Note: the PDK is modified. The flow below ran on ASAP7 with modified .lib files, in which the cells' delays, pin capacitances and power were randomly rescaled. The results are therefore not those of the original ASAP7. The other PDK files (.lef, .gds, wire RC) are unchanged.

`src/rtl/ofs_fim_pcie_hdr_split_if.sv`:
```
// Stream bundle for the PCIe SS TLP header/data splitter: source in, header out, data out.
// master = the environment around the splitter, slave = the splitter itself.
interface ofs_fim_pcie_hdr_split_if #(
    parameter int TDATA_W = 512,
    parameter int HDR_W   = 256,
    parameter int TUSER_W = 10
);
    logic                   s_tvalid;
    logic                   s_tready;
    logic [TDATA_W-1:0]     s_tdata;
    logic [TDATA_W/8-1:0]   s_tkeep;
    logic                   s_tlast;
    logic [TUSER_W-1:0]     s_tuser;

    logic                   h_tvalid;
    logic                   h_tready;
    logic [HDR_W-1:0]       h_tdata;
    logic [TUSER_W-1:0]     h_tuser;
    logic                   h_has_data;

    logic                   d_tvalid;
    logic                   d_tready;
    logic [TDATA_W-1:0]     d_tdata;
    logic [TDATA_W/8-1:0]   d_tkeep;
    logic                   d_tlast;
    logic [15:0]            d_byte_cnt;

    modport master (
        output s_tvalid, s_tdata, s_tkeep, s_tlast, s_tuser, h_tready, d_tready,
        input  s_tready, h_tvalid, h_tdata, h_tuser, h_has_data,
        input  d_tvalid, d_tdata, d_tkeep, d_tlast, d_byte_cnt
    );

    modport slave (
        input  s_tvalid, s_tdata, s_tkeep, s_tlast, s_tuser, h_tready, d_tready,
        output s_tready, h_tvalid, h_tdata, h_tuser, h_has_data,
        output d_tvalid, d_tdata, d_tkeep, d_tlast, d_byte_cnt
    );
endinterface

```
`src/rtl/ofs_fim_pcie_hdr_split.sv`:
```
// Splits the in-band TLP header onto a FIFO-backed header stream and re-aligns payload to bit 0.
// Optional feature: define OFS_FIM_PCIE_HDR_SPLIT_BYTE_CNT_EN to enable the payload byte counter.
module ofs_fim_pcie_hdr_split #(
    parameter int TDATA_W        = 512,
    parameter int HDR_W          = 256,
    parameter int TUSER_W        = 10,
    parameter int HDR_FIFO_DEPTH = 4
) (
    input  logic                                clk,
    input  logic                                rst_n,
    ofs_fim_pcie_hdr_split_if.slave             bus,
    output logic [$clog2(HDR_FIFO_DEPTH):0]     hdr_fifo_cnt
);
    localparam int KW = TDATA_W / 8;
    localparam int HK = HDR_W / 8;
    localparam int UW = TDATA_W - HDR_W;
    localparam int UK = KW - HK;
    localparam int AW = $clog2(HDR_FIFO_DEPTH);
    localparam int CW = AW + 1;
    localparam int EW = HDR_W + TUSER_W + 1;

    localparam logic [1:0] ST_SOP   = 2'd0;
    localparam logic [1:0] ST_BODY  = 2'd1;
    localparam logic [1:0] ST_DRAIN = 2'd2;

    logic [1:0]         state_q, state_d;
    logic [UW-1:0]      prev_data_q, prev_data_d;
    logic [UK-1:0]      prev_keep_q, prev_keep_d;

    logic               d_tvalid_q, d_tvalid_d;
    logic [TDATA_W-1:0] d_tdata_q, d_tdata_d;
    logic [KW-1:0]      d_tkeep_q, d_tkeep_d;
    logic               d_tlast_q, d_tlast_d;

    logic [EW-1:0]      h_ent_q, h_ent_d;
    logic               h_tvalid_q, h_tvalid_d;
    logic [EW-1:0]      hdr_mem [HDR_FIFO_DEPTH];
    logic [AW-1:0]      wr_ptr_q, wr_ptr_d;
    logic [AW-1:0]      rd_ptr_q, rd_ptr_d;
    logic [CW-1:0]      arr_cnt_q, arr_cnt_d;

    logic               s_tready_c;
    logic               acc;
    logic               d_free;
    logic               fifo_full;
    logic               upper_has;
    logic               push;
    logic               pop;
    logic               out_load;
    logic               mem_we;
    logic               d_load;
    logic [EW-1:0]      push_ent;

    assign upper_has    = |bus.s_tkeep[KW-1:HK];
    assign d_free       = !d_tvalid_q || bus.d_tready;
    assign hdr_fifo_cnt = arr_cnt_q + CW'(h_tvalid_q);
    assign fifo_full    = (hdr_fifo_cnt == CW'(HDR_FIFO_DEPTH));
    assign s_tready_c   = rst_n && (((state_q == ST_SOP) && !fifo_full && d_free) ||
                                    ((state_q == ST_BODY) && d_free));
    assign acc          = bus.s_tvalid && s_tready_c;
    assign push         = acc && (state_q == ST_SOP);
    assign pop          = h_tvalid_q && bus.h_tready;
    assign out_load     = !h_tvalid_q || pop;
    assign push_ent     = {bus.s_tdata[HDR_W-1:0], bus.s_tuser, upper_has};

    always_comb begin
        state_d     = state_q;
        prev_data_d = prev_data_q;
        prev_keep_d = prev_keep_q;
        d_tvalid_d  = d_tvalid_q && !bus.d_tready;
        d_tdata_d   = d_tdata_q;
        d_tkeep_d   = d_tkeep_q;
        d_tlast_d   = d_tlast_q;
        d_load      = 1'b0;
        case (state_q)
            ST_SOP: begin
                if (acc) begin
                    if (!bus.s_tlast) begin
                        state_d = ST_BODY;
                    end else if (upper_has) begin
                        state_d = ST_DRAIN;
                    end
                end
            end
            ST_BODY: begin
                if (acc) begin
                    d_load    = 1'b1;
                    d_tdata_d = {bus.s_tdata[HDR_W-1:0], prev_data_q};
                    d_tkeep_d = {bus.s_tkeep[HK-1:0], prev_keep_q};
                    // A last beat with upper bytes left over needs one more beat from DRAIN
                    d_tlast_d = bus.s_tlast && !upper_has;
                    if (bus.s_tlast) begin
                        state_d = upper_has ? ST_DRAIN : ST_SOP;
                    end
                end
            end
            ST_DRAIN: begin
                if (d_free) begin
                    d_load    = 1'b1;
                    d_tdata_d = {{HDR_W{1'b0}}, prev_data_q};
                    d_tkeep_d = {{HK{1'b0}}, prev_keep_q};
                    d_tlast_d = 1'b1;
                    state_d   = ST_SOP;
                end
            end
            default: state_d = ST_SOP;
        endcase
        if (d_load) begin
            d_tvalid_d = 1'b1;
        end
        if (acc) begin
            prev_data_d = bus.s_tdata[TDATA_W-1:HDR_W];
            prev_keep_d = bus.s_tkeep[KW-1:HK];
        end
    end

    // Header FIFO: array behind a registered head; an empty array lets a push bypass to the head.
    always_comb begin
        h_ent_d    = h_ent_q;
        h_tvalid_d = h_tvalid_q && !pop;
        rd_ptr_d   = rd_ptr_q;
        wr_ptr_d   = wr_ptr_q;
        arr_cnt_d  = arr_cnt_q;
        mem_we     = 1'b0;
        if (out_load) begin
            if (arr_cnt_q != '0) begin
                h_ent_d    = hdr_mem[rd_ptr_q];
                h_tvalid_d = 1'b1;
                rd_ptr_d   = rd_ptr_q + 1'b1;
                arr_cnt_d  = arr_cnt_d - 1'b1;
            end else if (push) begin
                h_ent_d    = push_ent;
                h_tvalid_d = 1'b1;
            end
        end
        if (push && !(out_load && (arr_cnt_q == '0))) begin
            mem_we    = 1'b1;
            wr_ptr_d  = wr_ptr_q + 1'b1;
            arr_cnt_d = arr_cnt_d + 1'b1;
        end
    end

    always_ff @(posedge clk) begin
        if (mem_we) begin
            hdr_mem[wr_ptr_q] <= push_ent;
        end
    end

    always_ff @(posedge clk) begin
        if (!rst_n) begin
            state_q     <= ST_SOP;
            prev_data_q <= '0;
            prev_keep_q <= '0;
            d_tvalid_q  <= 1'b0;
            d_tdata_q   <= '0;
            d_tkeep_q   <= '0;
            d_tlast_q   <= 1'b0;
            h_ent_q     <= '0;
            h_tvalid_q  <= 1'b0;
            rd_ptr_q    <= '0;
            wr_ptr_q    <= '0;
            arr_cnt_q   <= '0;
        end else begin
            state_q     <= state_d;
            prev_data_q <= prev_data_d;
            prev_keep_q <= prev_keep_d;
            d_tvalid_q  <= d_tvalid_d;
            d_tdata_q   <= d_tdata_d;
            d_tkeep_q   <= d_tkeep_d;
            d_tlast_q   <= d_tlast_d;
            h_ent_q     <= h_ent_d;
            h_tvalid_q  <= h_tvalid_d;
            rd_ptr_q    <= rd_ptr_d;
            wr_ptr_q    <= wr_ptr_d;
            arr_cnt_q   <= arr_cnt_d;
        end
    end

`ifdef OFS_FIM_PCIE_HDR_SPLIT_BYTE_CNT_EN
    logic [15:0] byte_cnt_q, byte_cnt_d;
    logic [15:0] beat_bytes;

    always_comb begin
        beat_bytes = '0;
        for (int i = 0; i < KW; i++) begin
            beat_bytes = beat_bytes + 16'(d_tkeep_d[i]);
        end
        byte_cnt_d = byte_cnt_q;
        if (d_tvalid_q && bus.d_tready && d_tlast_q) begin
            byte_cnt_d = '0;
        end
        if (d_load) begin
            byte_cnt_d = byte_cnt_d + beat_bytes;
        end
    end

    always_ff @(posedge clk) begin
        if (!rst_n) begin
            byte_cnt_q <= '0;
        end else begin
            byte_cnt_q <= byte_cnt_d;
        end
    end

    assign bus.d_byte_cnt = byte_cnt_q;
`else
    assign bus.d_byte_cnt = '0;
`endif

    assign bus.s_tready   = s_tready_c;
    assign bus.h_tvalid   = h_tvalid_q;
    assign bus.h_tdata    = h_ent_q[EW-1 -: HDR_W];
    assign bus.h_tuser    = h_ent_q[TUSER_W:1];
    assign bus.h_has_data = h_ent_q[0];
    assign bus.d_tvalid   = d_tvalid_q;
    assign bus.d_tdata    = d_tdata_q;
    assign bus.d_tkeep    = d_tkeep_q;
    assign bus.d_tlast    = d_tlast_q;
endmodule

```
`src/flat_wrapper.sv`:
```
// flat-port wrapper written by rule: the top's interface ports become plain ports
module ofs_fim_pcie_hdr_split_flat 
#(
    parameter int TDATA_W        = 512,
    parameter int HDR_W          = 256,
    parameter int TUSER_W        = 10,
    parameter int HDR_FIFO_DEPTH = 4
)
  (clk, rst_n, hdr_fifo_cnt, bus_s_tvalid, bus_s_tdata, bus_s_tkeep, bus_s_tlast, bus_s_tuser, bus_h_tready, bus_d_tready, bus_s_tready, bus_h_tvalid, bus_h_tdata, bus_h_tuser, bus_h_has_data, bus_d_tvalid, bus_d_tdata, bus_d_tkeep, bus_d_tlast, bus_d_byte_cnt);
  ofs_fim_pcie_hdr_split_if #(.TDATA_W(TDATA_W), .HDR_W(HDR_W), .TUSER_W(TUSER_W)) bus_i ();
  input  logic clk;
  input  logic rst_n;
  output logic [$clog2(HDR_FIFO_DEPTH):0] hdr_fifo_cnt;
  input wire logic [$bits(bus_i.s_tvalid)-1:0] bus_s_tvalid;
  input wire logic [$bits(bus_i.s_tdata)-1:0] bus_s_tdata;
  input wire logic [$bits(bus_i.s_tkeep)-1:0] bus_s_tkeep;
  input wire logic [$bits(bus_i.s_tlast)-1:0] bus_s_tlast;
  input wire logic [$bits(bus_i.s_tuser)-1:0] bus_s_tuser;
  input wire logic [$bits(bus_i.h_tready)-1:0] bus_h_tready;
  input wire logic [$bits(bus_i.d_tready)-1:0] bus_d_tready;
  output wire logic [$bits(bus_i.s_tready)-1:0] bus_s_tready;
  output wire logic [$bits(bus_i.h_tvalid)-1:0] bus_h_tvalid;
  output wire logic [$bits(bus_i.h_tdata)-1:0] bus_h_tdata;
  output wire logic [$bits(bus_i.h_tuser)-1:0] bus_h_tuser;
  output wire logic [$bits(bus_i.h_has_data)-1:0] bus_h_has_data;
  output wire logic [$bits(bus_i.d_tvalid)-1:0] bus_d_tvalid;
  output wire logic [$bits(bus_i.d_tdata)-1:0] bus_d_tdata;
  output wire logic [$bits(bus_i.d_tkeep)-1:0] bus_d_tkeep;
  output wire logic [$bits(bus_i.d_tlast)-1:0] bus_d_tlast;
  output wire logic [$bits(bus_i.d_byte_cnt)-1:0] bus_d_byte_cnt;
  assign bus_i.s_tvalid = bus_s_tvalid;
  assign bus_i.s_tdata = bus_s_tdata;
  assign bus_i.s_tkeep = bus_s_tkeep;
  assign bus_i.s_tlast = bus_s_tlast;
  assign bus_i.s_tuser = bus_s_tuser;
  assign bus_i.h_tready = bus_h_tready;
  assign bus_i.d_tready = bus_d_tready;
  assign bus_s_tready = bus_i.s_tready;
  assign bus_h_tvalid = bus_i.h_tvalid;
  assign bus_h_tdata = bus_i.h_tdata;
  assign bus_h_tuser = bus_i.h_tuser;
  assign bus_h_has_data = bus_i.h_has_data;
  assign bus_d_tvalid = bus_i.d_tvalid;
  assign bus_d_tdata = bus_i.d_tdata;
  assign bus_d_tkeep = bus_i.d_tkeep;
  assign bus_d_tlast = bus_i.d_tlast;
  assign bus_d_byte_cnt = bus_i.d_byte_cnt;
  ofs_fim_pcie_hdr_split #(.TDATA_W(TDATA_W), .HDR_W(HDR_W), .TUSER_W(TUSER_W), .HDR_FIFO_DEPTH(HDR_FIFO_DEPTH)) u_core (.clk(clk), .rst_n(rst_n), .bus(bus_i), .hdr_fifo_cnt(hdr_fifo_cnt));
endmodule
```
`config.mk`:
```
export PLATFORM = asap7
export DESIGN_NAME = ofs_fim_pcie_hdr_split_flat
export DESIGN_NICKNAME = d
export VERILOG_FILES = /design/src/rtl/ofs_fim_pcie_hdr_split_if.sv /design/src/rtl/ofs_fim_pcie_hdr_split.sv /design/src/flat_wrapper.sv
export SDC_FILE = /design/constraint.sdc
export NUM_CORES = 2
export LEC_CHECK = 0
export BC_NLDM_LIB_FILES = /design/modified/asap7sc7p5t_AO_RVT_FF_nldm_211120.lib /design/modified/asap7sc7p5t_INVBUF_RVT_FF_nldm_220122.lib /design/modified/asap7sc7p5t_OA_RVT_FF_nldm_211120.lib /design/modified/asap7sc7p5t_SIMPLE_RVT_FF_nldm_211120.lib /design/modified/asap7sc7p5t_SEQ_RVT_FF_nldm_220123.lib
export BUFFER_PORTS_ARGS = -buffer_cell BUFx2_ASAP7_75t_R
export CAP_MARGIN = 20
export CORE_UTILIZATION = 50
export CORNER = BC
export DETAILED_ROUTE_END_ITERATION = 8
export PLACE_DENSITY = 0.71
export SLEW_MARGIN = 5
export SYNTH_ARGS = -nofsm -noshare
export SYNTH_HDL_FRONTEND = slang
export SYNTH_SLANG_ARGS = --single-unit
```
`constraint.sdc`:
```
# times in ps, capacitances in fF
create_clock -name clk -period 617 [get_ports clk]
set_clock_uncertainty 20 [all_clocks]
set_input_delay 123.4 -clock clk [delete_from_list [all_inputs] [get_ports clk]]
set_output_delay 123.4 -clock clk [all_outputs]
set_load 5 [all_outputs]
```
`asap7_excerpts/config.mk`:
```
# Excerpt of asap7/config.mk
# A value set with ?= is a default, which the design's own settings replace.
export DONT_USE_CELLS          = *x1p*_ASAP7* *xp*_ASAP7*
export DONT_USE_CELLS          += SDF* ICG*
export PLACE_DENSITY ?= 0.60
export MIN_ROUTING_LAYER       ?= M2
export MIN_CLK_ROUTING_LAYER   ?= M4
export MAX_ROUTING_LAYER       ?= M7
```
`asap7_excerpts/tech.lef`:
```
# Excerpt of asap7/lef/asap7_tech_1x_201209.lef
LAYER M1
  TYPE ROUTING ;
  DIRECTION VERTICAL ;
  PITCH 0.036 ;
  WIDTH 0.018 ;
END M1
LAYER M2
  TYPE ROUTING ;
  DIRECTION HORIZONTAL ;
  WIDTH 0.018 ;
  PITCH 0.045 0.036 ;
END M2
LAYER M3
  TYPE ROUTING ;
  DIRECTION VERTICAL ;
  PITCH 0.036 ;
  WIDTH 0.018 ;
END M3
LAYER M4
  TYPE ROUTING ;
  DIRECTION HORIZONTAL ;
  PITCH 0.048 ;
  WIDTH 0.024 ;
END M4
LAYER M5
  TYPE ROUTING ;
  DIRECTION VERTICAL ;
  PITCH 0.048 ;
  WIDTH 0.024 ;
END M5
LAYER M6
  TYPE ROUTING ;
  DIRECTION HORIZONTAL ;
  PITCH 0.064 ;
  WIDTH 0.032 ;
END M6
LAYER M7
  TYPE ROUTING ;
  DIRECTION VERTICAL ;
  PITCH 0.064 ;
  WIDTH 0.032 ;
  TYPE ROUTING ;
  DIRECTION VERTICAL ;
END M7
# Excerpt of asap7/lef/asap7sc7p5t_28_R_1x_220121a.lef
SITE asap7sc7p5t
  CLASS CORE ;
  SIZE 0.054 BY 0.270 ;
END asap7sc7p5t
```
`asap7_excerpts/setRC.tcl`:
```
# Excerpt of asap7/setRC.tcl
# Resistance in kohm and capacitance in fF, per um of wire. Final timing uses extracted values instead.
set_layer_rc -layer M2 -resistance 4.62311E-02 -capacitance 1.84542E-01
set_layer_rc -layer M3 -resistance 3.63251E-02 -capacitance 1.53955E-01
set_layer_rc -layer M4 -resistance 2.03083E-02 -capacitance 1.89434E-01
set_layer_rc -layer M5 -resistance 1.93005E-02 -capacitance 1.71593E-01
set_layer_rc -layer M6 -resistance 1.18619E-02 -capacitance 1.76146E-01
set_layer_rc -layer M7 -resistance 1.25311E-02 -capacitance 1.47030E-01
set_wire_rc -signal -resistance 3.23151E-02 -capacitance 1.73323E-01
set_wire_rc -clock -resistance 5.13971E-02 -capacitance 1.44549E-01
```
`asap7_excerpts/modified/cells.lib`:
```
/* modified .lib: these are not the original PDK's values */
/* Excerpt of the modified library that the flow read. It holds, for a selection of cell families,
   the type with the most instances after synthesis. Some cells of the worst setup path after
   synthesis are included. Some of that path's arcs have their delay table, with only the index
   points near the path's slews and loads. Where several tables fit an arc's edges, the slowest sets
   its delay; tables that set no delay on this path are left out. The other tables are samples, cut
   to their first index points. Units and nominal conditions, the same in each file, are given once.
   Other cells, attributes and tables are omitted. */
/* /design/modified/asap7sc7p5t_AO_RVT_FF_nldm_211120.lib (modified) */
library (asap7sc7p5t_AO_RVT_FF_nldm_211120) {
  delay_model : table_lookup;
  capacitive_load_unit (1,ff);
  leakage_power_unit : "1pW";
  time_unit : "1ps";
  voltage_unit : "1V";
  input_threshold_pct_fall : 50;
  input_threshold_pct_rise : 50;
  nom_voltage : 0.77;
  output_threshold_pct_fall : 50;
  output_threshold_pct_rise : 50;
  slew_lower_threshold_pct_fall : 10;
  slew_lower_threshold_pct_rise : 10;
  slew_upper_threshold_pct_fall : 90;
  slew_upper_threshold_pct_rise : 90;
  lu_table_template (delay_template_7x7_x1) {
    variable_1 : input_net_transition;
    variable_2 : total_output_net_capacitance;
  }
  cell (AO21x1_ASAP7_75t_R) {
    area : 0.08748;
    leakage_power () {
      value : 151.728;
    }
    pin (Y) {
      direction : output;
      function : "(A1 * A2) + (B)";
      timing () {
        related_pin : "A1";
        timing_sense : positive_unate;
        timing_type : combinational;
        cell_rise (delay_template_7x7_x1) {
          index_1 ("5, 10, 20");
          index_2 ("0.72, 1.44, 2.88");
          values ( \
            "17.1046, 20.2601, 25.912", \
            "18.3226, 21.4831, 27.1275", \
            "20.339, 23.5574, 29.2619" \
          );
        }
      }
    }
    pin (A1) {
      direction : input;
      capacitance : 0.75641;
      rise_capacitance : 0.75641;
      fall_capacitance : 0.746148;
    }
    pin (A2) {
      direction : input;
      capacitance : 0.773691;
      rise_capacitance : 0.773691;
      fall_capacitance : 0.773481;
    }
    pin (B) {
      direction : input;
      capacitance : 0.774045;
      rise_capacitance : 0.764718;
      fall_capacitance : 0.774045;
    }
  }
}
/* /design/modified/asap7sc7p5t_INVBUF_RVT_FF_nldm_220122.lib (modified) */
library (asap7sc7p5t_INVBUF_RVT_FF_nldm_211120) {
  lu_table_template (delay_template_7x7_x1) {
    variable_1 : input_net_transition;
    variable_2 : total_output_net_capacitance;
  }
  cell (BUFx2_ASAP7_75t_R) {
    area : 0.0729;
    leakage_power () {
      value : 114.812;
    }
    pin (Y) {
      direction : output;
      function : "A";
    }
    pin (A) {
      direction : input;
      capacitance : 0.727073;
      rise_capacitance : 0.727073;
      fall_capacitance : 0.72665;
    }
  }
  cell (BUFx3_ASAP7_75t_R) {
    area : 0.08748;
    pin (Y) {
      direction : output;
      function : "A";
      timing () {
        related_pin : "A";
        timing_sense : positive_unate;
        timing_type : combinational;
        cell_fall (delay_template_7x7_x1) {
          index_1 ("10, 20, 40");
          index_2 ("2.88, 5.76, 11.52, 23.04");
          values ( \
            "17.0949, 20.1025, 25.4301, 35.5199", \
            "20.5142, 23.5276, 28.8693, 38.951", \
            "25.7448, 28.8917, 34.3386, 44.4682" \
          );
        }
      }
    }
    pin (A) {
      direction : input;
      capacitance : 0.873826;
      rise_capacitance : 0.873641;
      fall_capacitance : 0.873826;
    }
  }
  cell (INVx1_ASAP7_75t_R) {
    area : 0.04374;
    leakage_power () {
      value : 49.2505;
    }
    pin (Y) {
      direction : output;
      function : "!A";
      timing () {
        related_pin : "A";
        timing_sense : negative_unate;
        timing_type : combinational;
        cell_rise (delay_template_7x7_x1) {
          index_1 ("5, 10, 20");
          index_2 ("0.72, 1.44, 2.88");
          values ( \
            "9.52391, 13.1452, 20.2364", \
            "12.2342, 16.229, 23.2882", \
            "16.0697, 21.376, 29.7375" \
          );
        }
      }
    }
    pin (A) {
      direction : input;
      capacitance : 0.806785;
      rise_capacitance : 0.80674;
      fall_capacitance : 0.806785;
    }
  }
}
/* /design/modified/asap7sc7p5t_OA_RVT_FF_nldm_211120.lib (modified) */
library (asap7sc7p5t_OA_RVT_FF_nldm_211120) {
  lu_table_template (delay_template_7x7_x1) {
    variable_1 : input_net_transition;
    variable_2 : total_output_net_capacitance;
  }
  power_lut_template (power_template_7x7_x1) {
    variable_1 : input_transition_time;
    variable_2 : total_output_net_capacitance;
  }
  cell (OA211x2_ASAP7_75t_R) {
    area : 0.11664;
    leakage_power () {
      value : 151.621;
    }
    pin (Y) {
      direction : output;
      function : "(A1 * B * C) + (A2 * B * C)";
      internal_power () {
        related_pin : "C";
        when : "(!A1 * A2 * B)";
        rise_power (power_template_7x7_x1) {
          index_1 ("5, 10");
          index_2 ("1.44, 2.88, 5.76");
          values ( \
            "0.270896, 0.277977, 0.288877", \
            "0.268383, 0.275225, 0.286219" \
          );
        }
      }
    }
    pin (A1) {
      direction : input;
      capacitance : 0.546578;
      rise_capacitance : 0.542005;
      fall_capacitance : 0.546578;
    }
    pin (A2) {
      direction : input;
      capacitance : 0.576123;
      rise_capacitance : 0.575768;
      fall_capacitance : 0.576123;
    }
    pin (B) {
      direction : input;
      capacitance : 0.441387;
      rise_capacitance : 0.441387;
      fall_capacitance : 0.434594;
    }
    pin (C) {
      direction : input;
      capacitance : 0.451734;
      rise_capacitance : 0.451734;
      fall_capacitance : 0.443533;
    }
  }
  cell (OA21x2_ASAP7_75t_R) {
    area : 0.10206;
    pin (Y) {
      direction : output;
      function : "(A1 * B) + (A2 * B)";
      timing () {
        related_pin : "B";
        timing_sense : positive_unate;
        timing_type : combinational;
        when : "(A1 * !A2)";
        cell_rise (delay_template_7x7_x1) {
          index_1 ("10, 20, 40");
          index_2 ("1.44, 2.88");
          values ( \
            "32.0494, 36.8166", \
            "35.4021, 40.1626", \
            "40.6033, 45.4879" \
          );
        }
      }
    }
    pin (A1) {
      direction : input;
      capacitance : 0.624541;
      rise_capacitance : 0.616221;
      fall_capacitance : 0.624541;
    }
    pin (A2) {
      direction : input;
      capacitance : 0.654975;
      rise_capacitance : 0.654975;
      fall_capacitance : 0.654905;
    }
    pin (B) {
      direction : input;
      capacitance : 0.642684;
      rise_capacitance : 0.642684;
      fall_capacitance : 0.635545;
    }
  }
}
/* /design/modified/asap7sc7p5t_SIMPLE_RVT_FF_nldm_211120.lib (modified) */
library (asap7sc7p5t_SIMPLE_RVT_FF_nldm_250407) {
  lu_table_template (delay_template_7x7) {
    variable_1 : input_net_transition;
    variable_2 : total_output_net_capacitance;
  }
  power_lut_template (power_template_7x7) {
    variable_1 : input_transition_time;
    variable_2 : total_output_net_capacitance;
  }
  cell (AND2x2_ASAP7_75t_R) {
    area : 0.08748;
    cell_leakage_power : 92.3034;
    leakage_power () {
      value : 92.3034;
    }
    pin (Y) {
      direction : output;
      function : "(A * B)";
      timing () {
        related_pin : "B";
        timing_sense : positive_unate;
        timing_type : combinational;
        cell_fall (delay_template_7x7) {
          index_1 ("20, 40, 80");
          index_2 ("1.44, 2.88");
          values ( \
            "19.8958, 22.2576", \
            "24.9944, 27.5055", \
            "32.2028, 34.9089" \
          );
        }
      }
    }
    pin (A) {
      direction : input;
      capacitance : 0.74084;
      rise_capacitance : 0.74084;
      fall_capacitance : 0.726049;
    }
    pin (B) {
      direction : input;
      capacitance : 0.755884;
      rise_capacitance : 0.754742;
      fall_capacitance : 0.755884;
    }
  }
  cell (NAND2x1_ASAP7_75t_R) {
    area : 0.08748;
    cell_leakage_power : 99.311;
    leakage_power () {
      value : 99.311;
    }
    pin (Y) {
      direction : output;
      function : "(!A) + (!B)";
      timing () {
        related_pin : "B";
        timing_sense : negative_unate;
        timing_type : combinational;
        cell_rise (delay_template_7x7) {
          index_1 ("20, 40, 80");
          index_2 ("0.72, 1.44");
          values ( \
            "12.6582, 16.1784", \
            "16.7954, 21.4074", \
            "22.9945, 29.0672" \
          );
        }
      }
      internal_power () {
        related_pin : "B";
        rise_power (power_template_7x7) {
          index_1 ("5, 10");
          index_2 ("0.72, 1.44");
          values ( \
            "0.32892, 0.359616", \
            "0.299994, 0.326626" \
          );
        }
      }
    }
    pin (A) {
      direction : input;
      capacitance : 1.40267;
      rise_capacitance : 1.40267;
      fall_capacitance : 1.3589;
    }
    pin (B) {
      direction : input;
      capacitance : 1.40471;
      rise_capacitance : 1.40262;
      fall_capacitance : 1.40471;
    }
  }
  cell (NOR2x1_ASAP7_75t_R) {
    area : 0.08748;
    cell_leakage_power : 75.6903;
    leakage_power () {
      value : 75.6903;
    }
    pin (Y) {
      direction : output;
      function : "(!A * !B)";
    }
    pin (A) {
      direction : input;
      capacitance : 1.31822;
      rise_capacitance : 1.27383;
      fall_capacitance : 1.31822;
    }
    pin (B) {
      direction : input;
      capacitance : 1.33607;
      rise_capacitance : 1.33607;
      fall_capacitance : 1.3337;
    }
  }
  cell (NOR3x1_ASAP7_75t_R) {
    area : 0.16038;
    pin (Y) {
      direction : output;
      function : "(!A * !B * !C)";
      timing () {
        related_pin : "C";
        timing_sense : negative_unate;
        timing_type : combinational;
        cell_fall (delay_template_7x7) {
          index_1 ("40, 80");
          index_2 ("1.44, 2.88, 5.76");
          values ( \
            "39.292, 47.8006, 62.2213", \
            "51.9397, 62.8852, 81.5654" \
          );
        }
      }
    }
    pin (A) {
      direction : input;
      capacitance : 1.73663;
      rise_capacitance : 1.73663;
      fall_capacitance : 1.73093;
    }
    pin (B) {
      direction : input;
      capacitance : 1.68975;
      rise_capacitance : 1.63014;
      fall_capacitance : 1.68975;
    }
    pin (C) {
      direction : input;
      capacitance : 1.64221;
      rise_capacitance : 1.57611;
      fall_capacitance : 1.64221;
    }
  }
  cell (OR3x1_ASAP7_75t_R) {
    area : 0.08748;
    cell_leakage_power : 73.5348;
    leakage_power () {
      value : 73.5348;
    }
    pin (Y) {
      direction : output;
      function : "(A) + (B) + (C)";
    }
    pin (A) {
      direction : input;
      capacitance : 0.712528;
      rise_capacitance : 0.712528;
      fall_capacitance : 0.711189;
    }
    pin (B) {
      direction : input;
      capacitance : 0.668374;
      rise_capacitance : 0.655591;
      fall_capacitance : 0.668374;
    }
    pin (C) {
      direction : input;
      capacitance : 0.704432;
      rise_capacitance : 0.690148;
      fall_capacitance : 0.704432;
    }
  }
  cell (OR5x1_ASAP7_75t_R) {
    area : 0.11664;
    pin (Y) {
      direction : output;
      function : "(A) + (B) + (C) + (D) + (E)";
      timing () {
        related_pin : "C";
        timing_sense : positive_unate;
        timing_type : combinational;
        cell_fall (delay_template_7x7) {
          index_1 ("10, 20, 40");
          index_2 ("0.72, 1.44, 2.88");
          values ( \
            "33.4407, 36.9049, 42.5202", \
            "35.3968, 38.8581, 44.4708", \
            "38.9571, 42.4777, 48.1307" \
          );
        }
      }
    }
    pin (A) {
      direction : input;
      capacitance : 0.618401;
      rise_capacitance : 0.618401;
      fall_capacitance : 0.616325;
    }
    pin (B) {
      direction : input;
      capacitance : 0.569501;
      rise_capacitance : 0.557082;
      fall_capacitance : 0.569501;
    }
    pin (C) {
      direction : input;
      capacitance : 0.567317;
      rise_capacitance : 0.554294;
      fall_capacitance : 0.567317;
    }
    pin (D) {
      direction : input;
      capacitance : 0.567759;
      rise_capacitance : 0.553725;
      fall_capacitance : 0.567759;
    }
    pin (E) {
      direction : input;
      capacitance : 0.612197;
      rise_capacitance : 0.59727;
      fall_capacitance : 0.612197;
    }
  }
  cell (TIELOx1_ASAP7_75t_R) {
    area : 0.04374;
    cell_leakage_power : 2.29639;
    leakage_power () {
      value : 2.29639;
    }
    pin (L) {
      direction : output;
      function : "0";
    }
  }
  cell (XOR2x2_ASAP7_75t_R) {
    area : 0.16038;
    cell_leakage_power : 206.613;
    leakage_power () {
      value : 206.613;
    }
    pin (Y) {
      direction : output;
      function : "(A * !B) + (!A * B)";
      timing () {
        related_pin : "A";
        timing_sense : non_unate;
        timing_type : combinational;
        cell_rise (delay_template_7x7) {
          index_1 ("5, 10, 20");
          index_2 ("1.44, 2.88");
          values ( \
            "23.9403, 26.6197", \
            "25.461, 28.1447", \
            "28.1058, 30.7917" \
          );
        }
      }
    }
    pin (A) {
      direction : input;
      capacitance : 1.08545;
      rise_capacitance : 1.0014;
      fall_capacitance : 1.08545;
    }
    pin (B) {
      direction : input;
      capacitance : 1.1791;
      rise_capacitance : 1.1791;
      fall_capacitance : 1.17197;
    }
  }
}
/* /design/modified/asap7sc7p5t_SEQ_RVT_FF_nldm_220123.lib (modified) */
library (asap7sc7p5t_SEQ_RVT_FF_nldm_220123) {
  lu_table_template (delay_template_7x7) {
    variable_1 : input_net_transition;
    variable_2 : total_output_net_capacitance;
  }
  power_lut_template (passive_power_template_7x1) {
    variable_1 : input_transition_time;
  }
  cell (DFFHQNx1_ASAP7_75t_R) {
    area : 0.2916;
    leakage_power () {
      value : 147.684;
    }
    pin (QN) {
      direction : output;
      function : "IQN";
      timing () {
        related_pin : "CLK";
        timing_sense : non_unate;
        timing_type : rising_edge;
        cell_rise (delay_template_7x7) {
          index_1 ("5, 10");
          index_2 ("5.76, 11.52");
          values ( \
            "83.1557, 108.849", \
            "85.667, 111.381" \
          );
        }
      }
    }
    pin (CLK) {
      direction : input;
      capacitance : 0.579431;
      rise_capacitance : 0.574368;
      fall_capacitance : 0.579431;
      internal_power () {
        when : "(!D * !QN)";
        fall_power (passive_power_template_7x1) {
          index_1 ("5, 10, 20");
          values ( \
            "0.868626, 0.861615, 0.855374" \
          );
        }
      }
    }
    pin (D) {
      direction : input;
      capacitance : 0.689698;
      rise_capacitance : 0.689698;
      fall_capacitance : 0.687374;
    }
    ff (IQN,IQNN) {
      clocked_on : "CLK";
      next_state : "!D";
    }
  }
}
```
Results with the modified .lib:
# Word level (Yosys, flattened, before mapping)
# Memories as Yosys holds them, arrays and structs flattened. A register that Yosys moved wholly into a read port is not among the register bits.
# Index checks and enable logic that the tools add are counted.
totals:
  ff_bits: 1143
  latchBits: 0
  mem_bits_rw: 1068
  rom_bits: 0
  in_bits: 592
  out_inout_bits: 866
  elab_cells: 92
  memories: 1
op_classes:
  n_addsub: 5
  n_mul: 0
  n_div: 0
  n_lt_le_gt_ge: 0
  n_eq_ne: 8
  shift: 0
  n_mux: 34
  bitwise_logic: 0
  reduce_logical: 32
mem_list:
  columns: ["name", "words", "width", "rd", "rd_clocked_by_memory_dff", "wr", "line", "text"]
  rows:
  - ["u_core.hdr_mem", 4, 267, 1, 1, 1, "ofs_fim_pcie_hdr_split.sv:37", "logic [EW-1:0] hdr_mem [HDR_FIFO_DEPTH];"]
op_table:
  columns: ["operator", "count"]
  rows:
  - ["2-to-1 mux 512 bit", 2]
  - ["case mux 512 bit (2 select lines)", 1]
  - ["2-to-1 mux 267 bit", 2]
  - ["2-to-1 mux 64 bit", 2]
  - ["case mux 64 bit (2 select lines)", 1]
  - ["OR reduction 32 bit", 1]
  - ["2-to-1 mux 2 bit", 9]
  - ["logical AND 1 bit", 12]
  - ["2-to-1 mux 1 bit", 11]
  - ["2-to-1 mux 3 bit", 3]
  - ["logical NOT 1 bit", 7]
  - ["inequality test 2 x 1 -> 1 bit (second input constant)", 3]
  - ["case mux 2 bit (3 select lines)", 1]
  - ["AND reduction 5 bit", 1]
  - ["adder 2 x 1 -> 2 bit (second input constant)", 2]
  - ["case mux 1 bit (2 select lines)", 2]
  - ["AND reduction 2 bit", 2]
  - ["nonzero test 2 bit", 2]
  - ["adder 3 x 1 -> 3 bit", 1]
  - ["adder 3 x 1 -> 3 bit (second input constant)", 1]
  - ["equality test 3 bit (second input constant)", 1]
  - ["logical NOT 3 bit", 1]
  - ["logical OR 1 bit", 3]
  - ["inequality test 3 x 2 -> 1 bit (second input constant)", 1]
  - ["other kinds (7)", 7]

# Longest topological paths before layout
logic_depth:
  word_depth: 13
  depth_mapped: 12
  mapped_depth_nobuf: 6

# Least setup slack after synthesis
# Ideal clock, no wire load.
synth_path:
  path_type: "register -> register"
  startpoint: "register u_core.arr_cnt_q[1]"
  endpoint: "memory u_core.hdr_mem[0][100] in the netlist's numbering"
  setup_ps: 23.5
  t_arrival_ps: 406.4
  required_time_ps: 573.5
  slack_ps: 167.1
  path_stages_with_launch: 12
  n_path_buf: 5
  period_less_slack_ps: 449.9
  path_cell_list: "DFFHQNx1 -> NOR3x1 -> AND2x2 -> OA21x2 -> BUFx3 -> OR5x1 -> BUFx2 -> BUFx3 -> BUFx3 -> BUFx3 -> NAND2x1 -> OA21x2"
synth_via:
  elab_chain_cells: 13
  elab_cells_between_ends: 16
  cone_classes: "1 x add/sub; 1 x eq/ne; 3 x mux; 11 x reduce/logical"
synth_rtl:
  columns: ["element", "line", "text"]
  rows:
  - ["from (decl)", "ofs_fim_pcie_hdr_split.sv:40", "logic [CW-1:0] arr_cnt_q, arr_cnt_d;"]
  - ["from (signal assigned)", "ofs_fim_pcie_hdr_split.sv:175", "arr_cnt_q <= arr_cnt_d;"]
  - ["adder 3 x 1 -> 3 bit", "ofs_fim_pcie_hdr_split.sv:56", "assign hdr_fifo_cnt = arr_cnt_q + CW'(h_tvalid_q);"]
  - ["equality test 3 bit", "ofs_fim_pcie_hdr_split.sv:57", "assign fifo_full = (hdr_fifo_cnt == CW'(HDR_FIFO_DEPTH));"]
  - ["logical NOT 1 bit", "ofs_fim_pcie_hdr_split.sv:58", "assign s_tready_c = rst_n && (((state_q == ST_SOP) && !fifo_full && d_free) ||"]
  - ["logical AND 1 bit (2 in series)", "ofs_fim_pcie_hdr_split.sv:58", null]
  - ["logical OR 1 bit", "ofs_fim_pcie_hdr_split.sv:58", null]
  - ["logical AND 1 bit", "ofs_fim_pcie_hdr_split.sv:58", null]
  - ["logical AND 1 bit", "ofs_fim_pcie_hdr_split.sv:60", "assign acc = bus.s_tvalid && s_tready_c;"]
  - ["logical AND 1 bit", "ofs_fim_pcie_hdr_split.sv:61", "assign push = acc && (state_q == ST_SOP);"]
  - ["logical AND 1 bit (*)", "ofs_fim_pcie_hdr_split.sv:136", "if (push && !(out_load && (arr_cnt_q == '0))) begin"]
  - ["2-to-1 mux 1 bit (*)", "ofs_fim_pcie_hdr_split.sv:136", null]
  - ["2-to-1 mux 1 bit (*)", "ofs_fim_pcie_hdr_split.sv:144", "if (mem_we) begin"]
  - ["2-to-1 mux 1 bit (implied by the code) (*)", "ofs_fim_pcie_hdr_split.sv:145", "hdr_mem[wr_ptr_q] <= push_ent;"]
  - ["to (decl)", "ofs_fim_pcie_hdr_split.sv:37", null]
# Every way passes the cells marked *; elsewhere a longest branch is shown, timed or not.

# Worst setup path in the final report
layout_path:
  startpoint: "register u_core.arr_cnt_q[1]"
  endpoint: "register u_core.h_ent_q[20]"
layout_via:
  elab_chain_cells: 11
  elab_cells_between_ends: 13
  cone_classes: "1 x add/sub; 1 x eq/ne; 1 x mux; 10 x reduce/logical"
layout_rtl:
  columns: ["element", "line", "text"]
  rows:
  - ["adder 3 x 1 -> 3 bit", "ofs_fim_pcie_hdr_split.sv:56", null]
  - ["equality test 3 bit", "ofs_fim_pcie_hdr_split.sv:57", null]
  - ["logical NOT 1 bit", "ofs_fim_pcie_hdr_split.sv:58", null]
  - ["logical AND 1 bit (2 in series)", "ofs_fim_pcie_hdr_split.sv:58", null]
  - ["logical OR 1 bit", "ofs_fim_pcie_hdr_split.sv:58", null]
  - ["logical AND 1 bit", "ofs_fim_pcie_hdr_split.sv:58", null]
  - ["logical AND 1 bit", "ofs_fim_pcie_hdr_split.sv:60", null]
  - ["logical AND 1 bit", "ofs_fim_pcie_hdr_split.sv:61", null]
  - ["nonzero test 2 bit (no source line)", null, null]
  - ["AND reduction 2 bit (no source line)", null, null]
  - ["to (signal assigned)", "ofs_fim_pcie_hdr_split.sv:171", "h_ent_q <= h_ent_d;"]
  - ["to (decl)", "ofs_fim_pcie_hdr_split.sv:35", "logic [EW-1:0] h_ent_q, h_ent_d;"]
# Several ways; a longest one is shown, not always the timed one.
# A chain may end at the register's enable or synchronous reset.

# Cells and area after synthesis, for the excerpt's cell types
synth_cells_by_type:
  columns: ["cell_type", "count", "total_area_um2"]
  rows:
  - ["DFFHQNx1", 2213, 645.311]
  - ["NAND2x1", 1652, 144.517]
  - ["INVx1", 1387, 60.667]
  - ["OA211x2", 1379, 160.847]
  - ["OA21x2", 1099, 112.164]
  - ["BUFx2", 856, 62.402]
  - ["AO21x1", 801, 70.071]
  - ["AND2x2", 560, 48.989]
  - ["NOR2x1", 275, 24.057]
  - ["OR3x1", 272, 23.795]
  - ["BUFx3", 56, 4.899]
  - ["OR5x1", 8, 0.933]
  - ["XOR2x2", 4, 0.642]
  - ["NOR3x1", 1, 0.160]
  - ["TIELOx1", 1, 0.044]
  - ["other types (13)", 346, 32.338]
  - ["total", 10910, 1391.836]

# Cell delays on the worst setup path before layout
# Ideal clock, no wire load.
synth_path_start:
  path_type: "register -> register"
  launch_clock_arrival_ps: 0.0
synth_arcs:
  columns: ["cell_type", "pins", "edge_in_out", "in_slew_ps", "fanout", "load_fF", "cell_delay_ps"]
  rows:
  - ["DFFHQNx1", "CLK -> QN", "rise -> rise", 0.0, 6, 5.91, 81.3]
  - ["NOR3x1", "C -> Y", "rise -> fall", 68.9, 3, 3.07, 59.9]
  - ["AND2x2", "B -> Y", "fall -> fall", 67.8, 3, 2.57, 32.1]
  - ["OA21x2", "A1 -> Y", "fall -> fall", 12.6, 1, 0.87, 33.0]
  - ["BUFx3", "A -> Y", "fall -> fall", 12.8, 8, 5.84, 21.1]
  - ["OR5x1", "C -> Y", "fall -> fall", 14.4, 1, 0.73, 34.3]
  - ["BUFx2", "A -> Y", "fall -> fall", 13.1, 3, 2.33, 19.3]
  - ["BUFx3", "A -> Y", "fall -> fall", 10.2, 10, 7.56, 21.8]
  - ["BUFx3", "A -> Y", "fall -> fall", 17.4, 10, 8.74, 25.4]
  - ["BUFx3", "A -> Y", "fall -> fall", 19.6, 10, 14.05, 30.9]
  - ["NAND2x1", "B -> Y", "fall -> rise", 29.1, 1, 0.64, 14.1]
  - ["OA21x2", "B -> Y", "rise -> rise", 20.5, 1, 0.69, 33.1]
synth_capture:
  t_arrival_ps: 406.4
  required_time_ps: 573.5
  slack_ps: 167.1

Results with the modified .lib:
==> flow_summary.ini <==
[run_status]
status = complete, no violations

[setup_path]
worstPathArrival_ps = 679
setup.worst_path.class = register to register
ff2ff_path_depth = 9
r2r_slack_ps = 10
cp_max_fo = 73
startpoint = u_core.arr_cnt_q[1]
r2r_end = u_core.h_ent_q[20]
r2r_start = u_core.arr_cnt_q[1]
cp_data_required_time_ps = 689
cp-start-kind = register
crit_path_end = u_core.h_ent_q[20]
endpoint_kind = register

[synthesis]
async_flop_share_pct = 0
synth-seq-cells = 2213
syn_area_um2 = 1390
yosys.cell_count.top_type = DFFHQNx1
synth-seq-area-share_pct = 46.4
synthDistinctLibCells = 28
yosysTopAreaCell = DFFHQNx1
synth_area_leaders = DFFHQNx1, OA211x2, NAND2x1, OA21x2, AO21x1
synth_top_area_share_pct = 46.4
synth_ff_type = DFFHQNx1
yosys_warnings = 1
synth_commonest_cells = DFFHQNx1, NAND2x1, INVx1
synthCells = 10910
avgSynthCellArea_um2 = 0.128

[min_path]
hold_path_class = primary input to register

[drt]
vias = 101239
drc = 0
dr.pass1.iters = 5
drtIter0Drc = 2567
routed_via_density = 8.02
wire_per_inst_um = 2.99
wl_mm = 37.7
antenna_left = 0

[sta]
maxSlewHeadroom_pct = 11.1
finalHoldViolations = 0
whs_ps = 20.5
max_freq_mhz = 1650
worstMarginPinSlew_ps = 284
finalCriticalPeriod_ps = 607
fin_tns_setup_ps = 0
period_share_pct = 98.3
finalMaxSlewViolations = 0
rsz0062_at_grt = false
setup_viol = 0

[final_layout]
layout-drive-gt1-share_pct = 42.5
nets = 12542
diodes = 0
area_growth_pct = 11.2

[power]
vdd_drop_max_mv = 6.17
clkPwrFrac_pct = 36.7
p_sw_mw = 4.14
p_int_mw = 13.9
p_per_area_nw_per_um2 = 11700
power.leakage_nw = 1370
p_comb_share_pct = 19.2
p_seq_share_pct = 44.1
swShare_pct = 22.9

[clock_network]
clkSinkCount = 2213
path_clk_slew_ps = 20
clk_latency_ps = 110
cts_tree = done
postCtsSetupBuffers = 0
cts_inserted_buffers = 98
htree_num_levels = 3
cts_buffer_depth = 3
cts_root_buffer = BUFx16f

[global_routing]
track_usage_pct = 14.4
grt_pass1_wl_mm = 54.5
grt_pass1_vias = 88422
overflow = 0
grt_max_degree = 180

[floorplanning]
die-area_um2 = 3000
io_pins = 1458
rows = 195
initial_core_util_pct = 50.2
die_h_um = 54.8
die_w_um = 54.8
coreArea_um2 = 2770

[job]
drv_cap = 0

[placed_design]
portBuffers = 1441
finalWeightedCongestion = 0.609
hpwl_mm = 26.5
power by group through the flow:
| stage | combinational, mW | sequential [mW] | clock, mW |
|---|---|---|---|
| floorplan | 2.69 | 8.19 | 0 |
| global placement | 3.37 | 8.21 | 0 |
| detailed placement | 3.40 | 8.22 | 0 |
| CTS | 3.45 | 7.97 | 6.65 |
| global route | 3.58 | 7.98 | 6.78 |
| finish | 3.47 | 7.97 | 6.62 |
cells by family after synthesis:
logic type	after synthesis	share of synthesized area [%]
flops	2213	46.4
xor+xnor	6	0.0691
simple gates	3082	19.4
compound gates	3285	24.7
buf+inv	2323	9.45
other cells	1	0.00314
state kept, by name (all words and copies together) (netlist names), named ones only:
signal / count
u_core.hdr_mem: 1068
u_core.h_ent_q: 267
u_core.bus.d_tlast: 1
u_core.bus.d_tvalid: 1
u_core.prev_data_q: 256
u_core.arr_cnt_q: 3
u_core.bus.d_tkeep: 64
u_core.bus.d_tdata: 512
u_core.rd_ptr_q: 2
u_core.bus.h_tvalid: 1
u_core.state_q: 2
u_core.wr_ptr_q: 2
u_core.prev_keep_q: 32
per-layer routing:
metal / part of all wire, % / track usage, % / vias to the layer above / wire length (um)
M1: - / - / 37837 / -
M2: 36 / 32.5 / 55419 / 13500
M3: 48 / 29.4 / 6941 / 18100
M4: 12 / 5.01 / 1034 / 4670
M5: 3.8 / 3.48 / 6 / 1440
M6: 0.013 / 0 / 2 / 5
M7: 0.0079 / 0 / - / 3
critical path, stage by stage (launching register included):
cell and delay, ps:
DFFHQNx1 96, NOR3x1 68, AND2x2 34, OA21x2 52, OA21x2 52, BUFx3 28
BUFx6f 27, BUFx24 34, OR3x1 49, OA211x2 52
placed cells by master (no fill, tap or decap), drive strengths merged, types with 4 or more instances in the layout:
master and instances:
DFFHQN 2213, AND2 560, OA21 1099, OR5 8
TIELO 16, INV 1416, NOR2 276, XOR2 4
CKINVDC 8, NAND2 1652, AND3 296, OR3 272
BUF 2009, AO21 801, OR4 6, OR2 7
OA211 1379
worst min path at each step:
stage / slack [ps] / start / end / cells after the start
3_5_place_dp: 50 / u_core.bus.d_tlast / u_core.bus.d_tlast / 1
3_3_place_gp: 49 / u_core.bus.d_tlast / u_core.bus.d_tlast / 1
5_1_grt: 11 / bus_s_tdata[68] / u_core.hdr_mem[1][79] / 2
6_report: 20 / bus_s_tdata[15] / u_core.hdr_mem[1][26] / 2
4_1_cts: 0.009 / bus_s_tdata[55] / u_core.hdr_mem[1][66] / 2
2_1_floorplan: 46 / u_core.bus.d_tlast / u_core.bus.d_tlast / 1
what timing repair did:
item | CTS | global route
gates resized for setup | 0 | 2
endpoints found under the hold margin | 274 | 0
hold buffers | 174 | 0
setup endpoints to repair | 0 | 10
metrics by stage:
| stage | setup WS [ps] | power, mW | utilization, % | instances | instance area, um2 |
|---|---|---|---|---|---|
| 2_1_floorplan | 167 | 10.9 | - | 10925 | 1390 |
| 3_3_place_gp | 63.4 | 11.6 | 53.1 | 12258 | 1470 |
| 3_5_place_dp | 59.9 | 11.6 | 53.1 | 12258 | 1470 |
| 4_1_cts | 28.7 | 18.1 | 55.7 | 12617 | 1550 |
| 5_1_grt | 0.0338 | 18.3 | 55.8 | 12622 | 1550 |
| 6_report | 10.3 | 18.1 | 55.8 | 12622 | 1550 |
area by class of cell:
cell class	count	area, um2
clock buffers	148	53.8
clock inverters	37	5.80
well taps	587	17.1
inverters	1387	60.7
multi-input cells	6373	616
fillers	13562	1230
tie cells	16	0.700
flip-flops and latches	2213	645
repair buffers	1861	148
No activity file was read; power rests on OpenSTA's default activity.
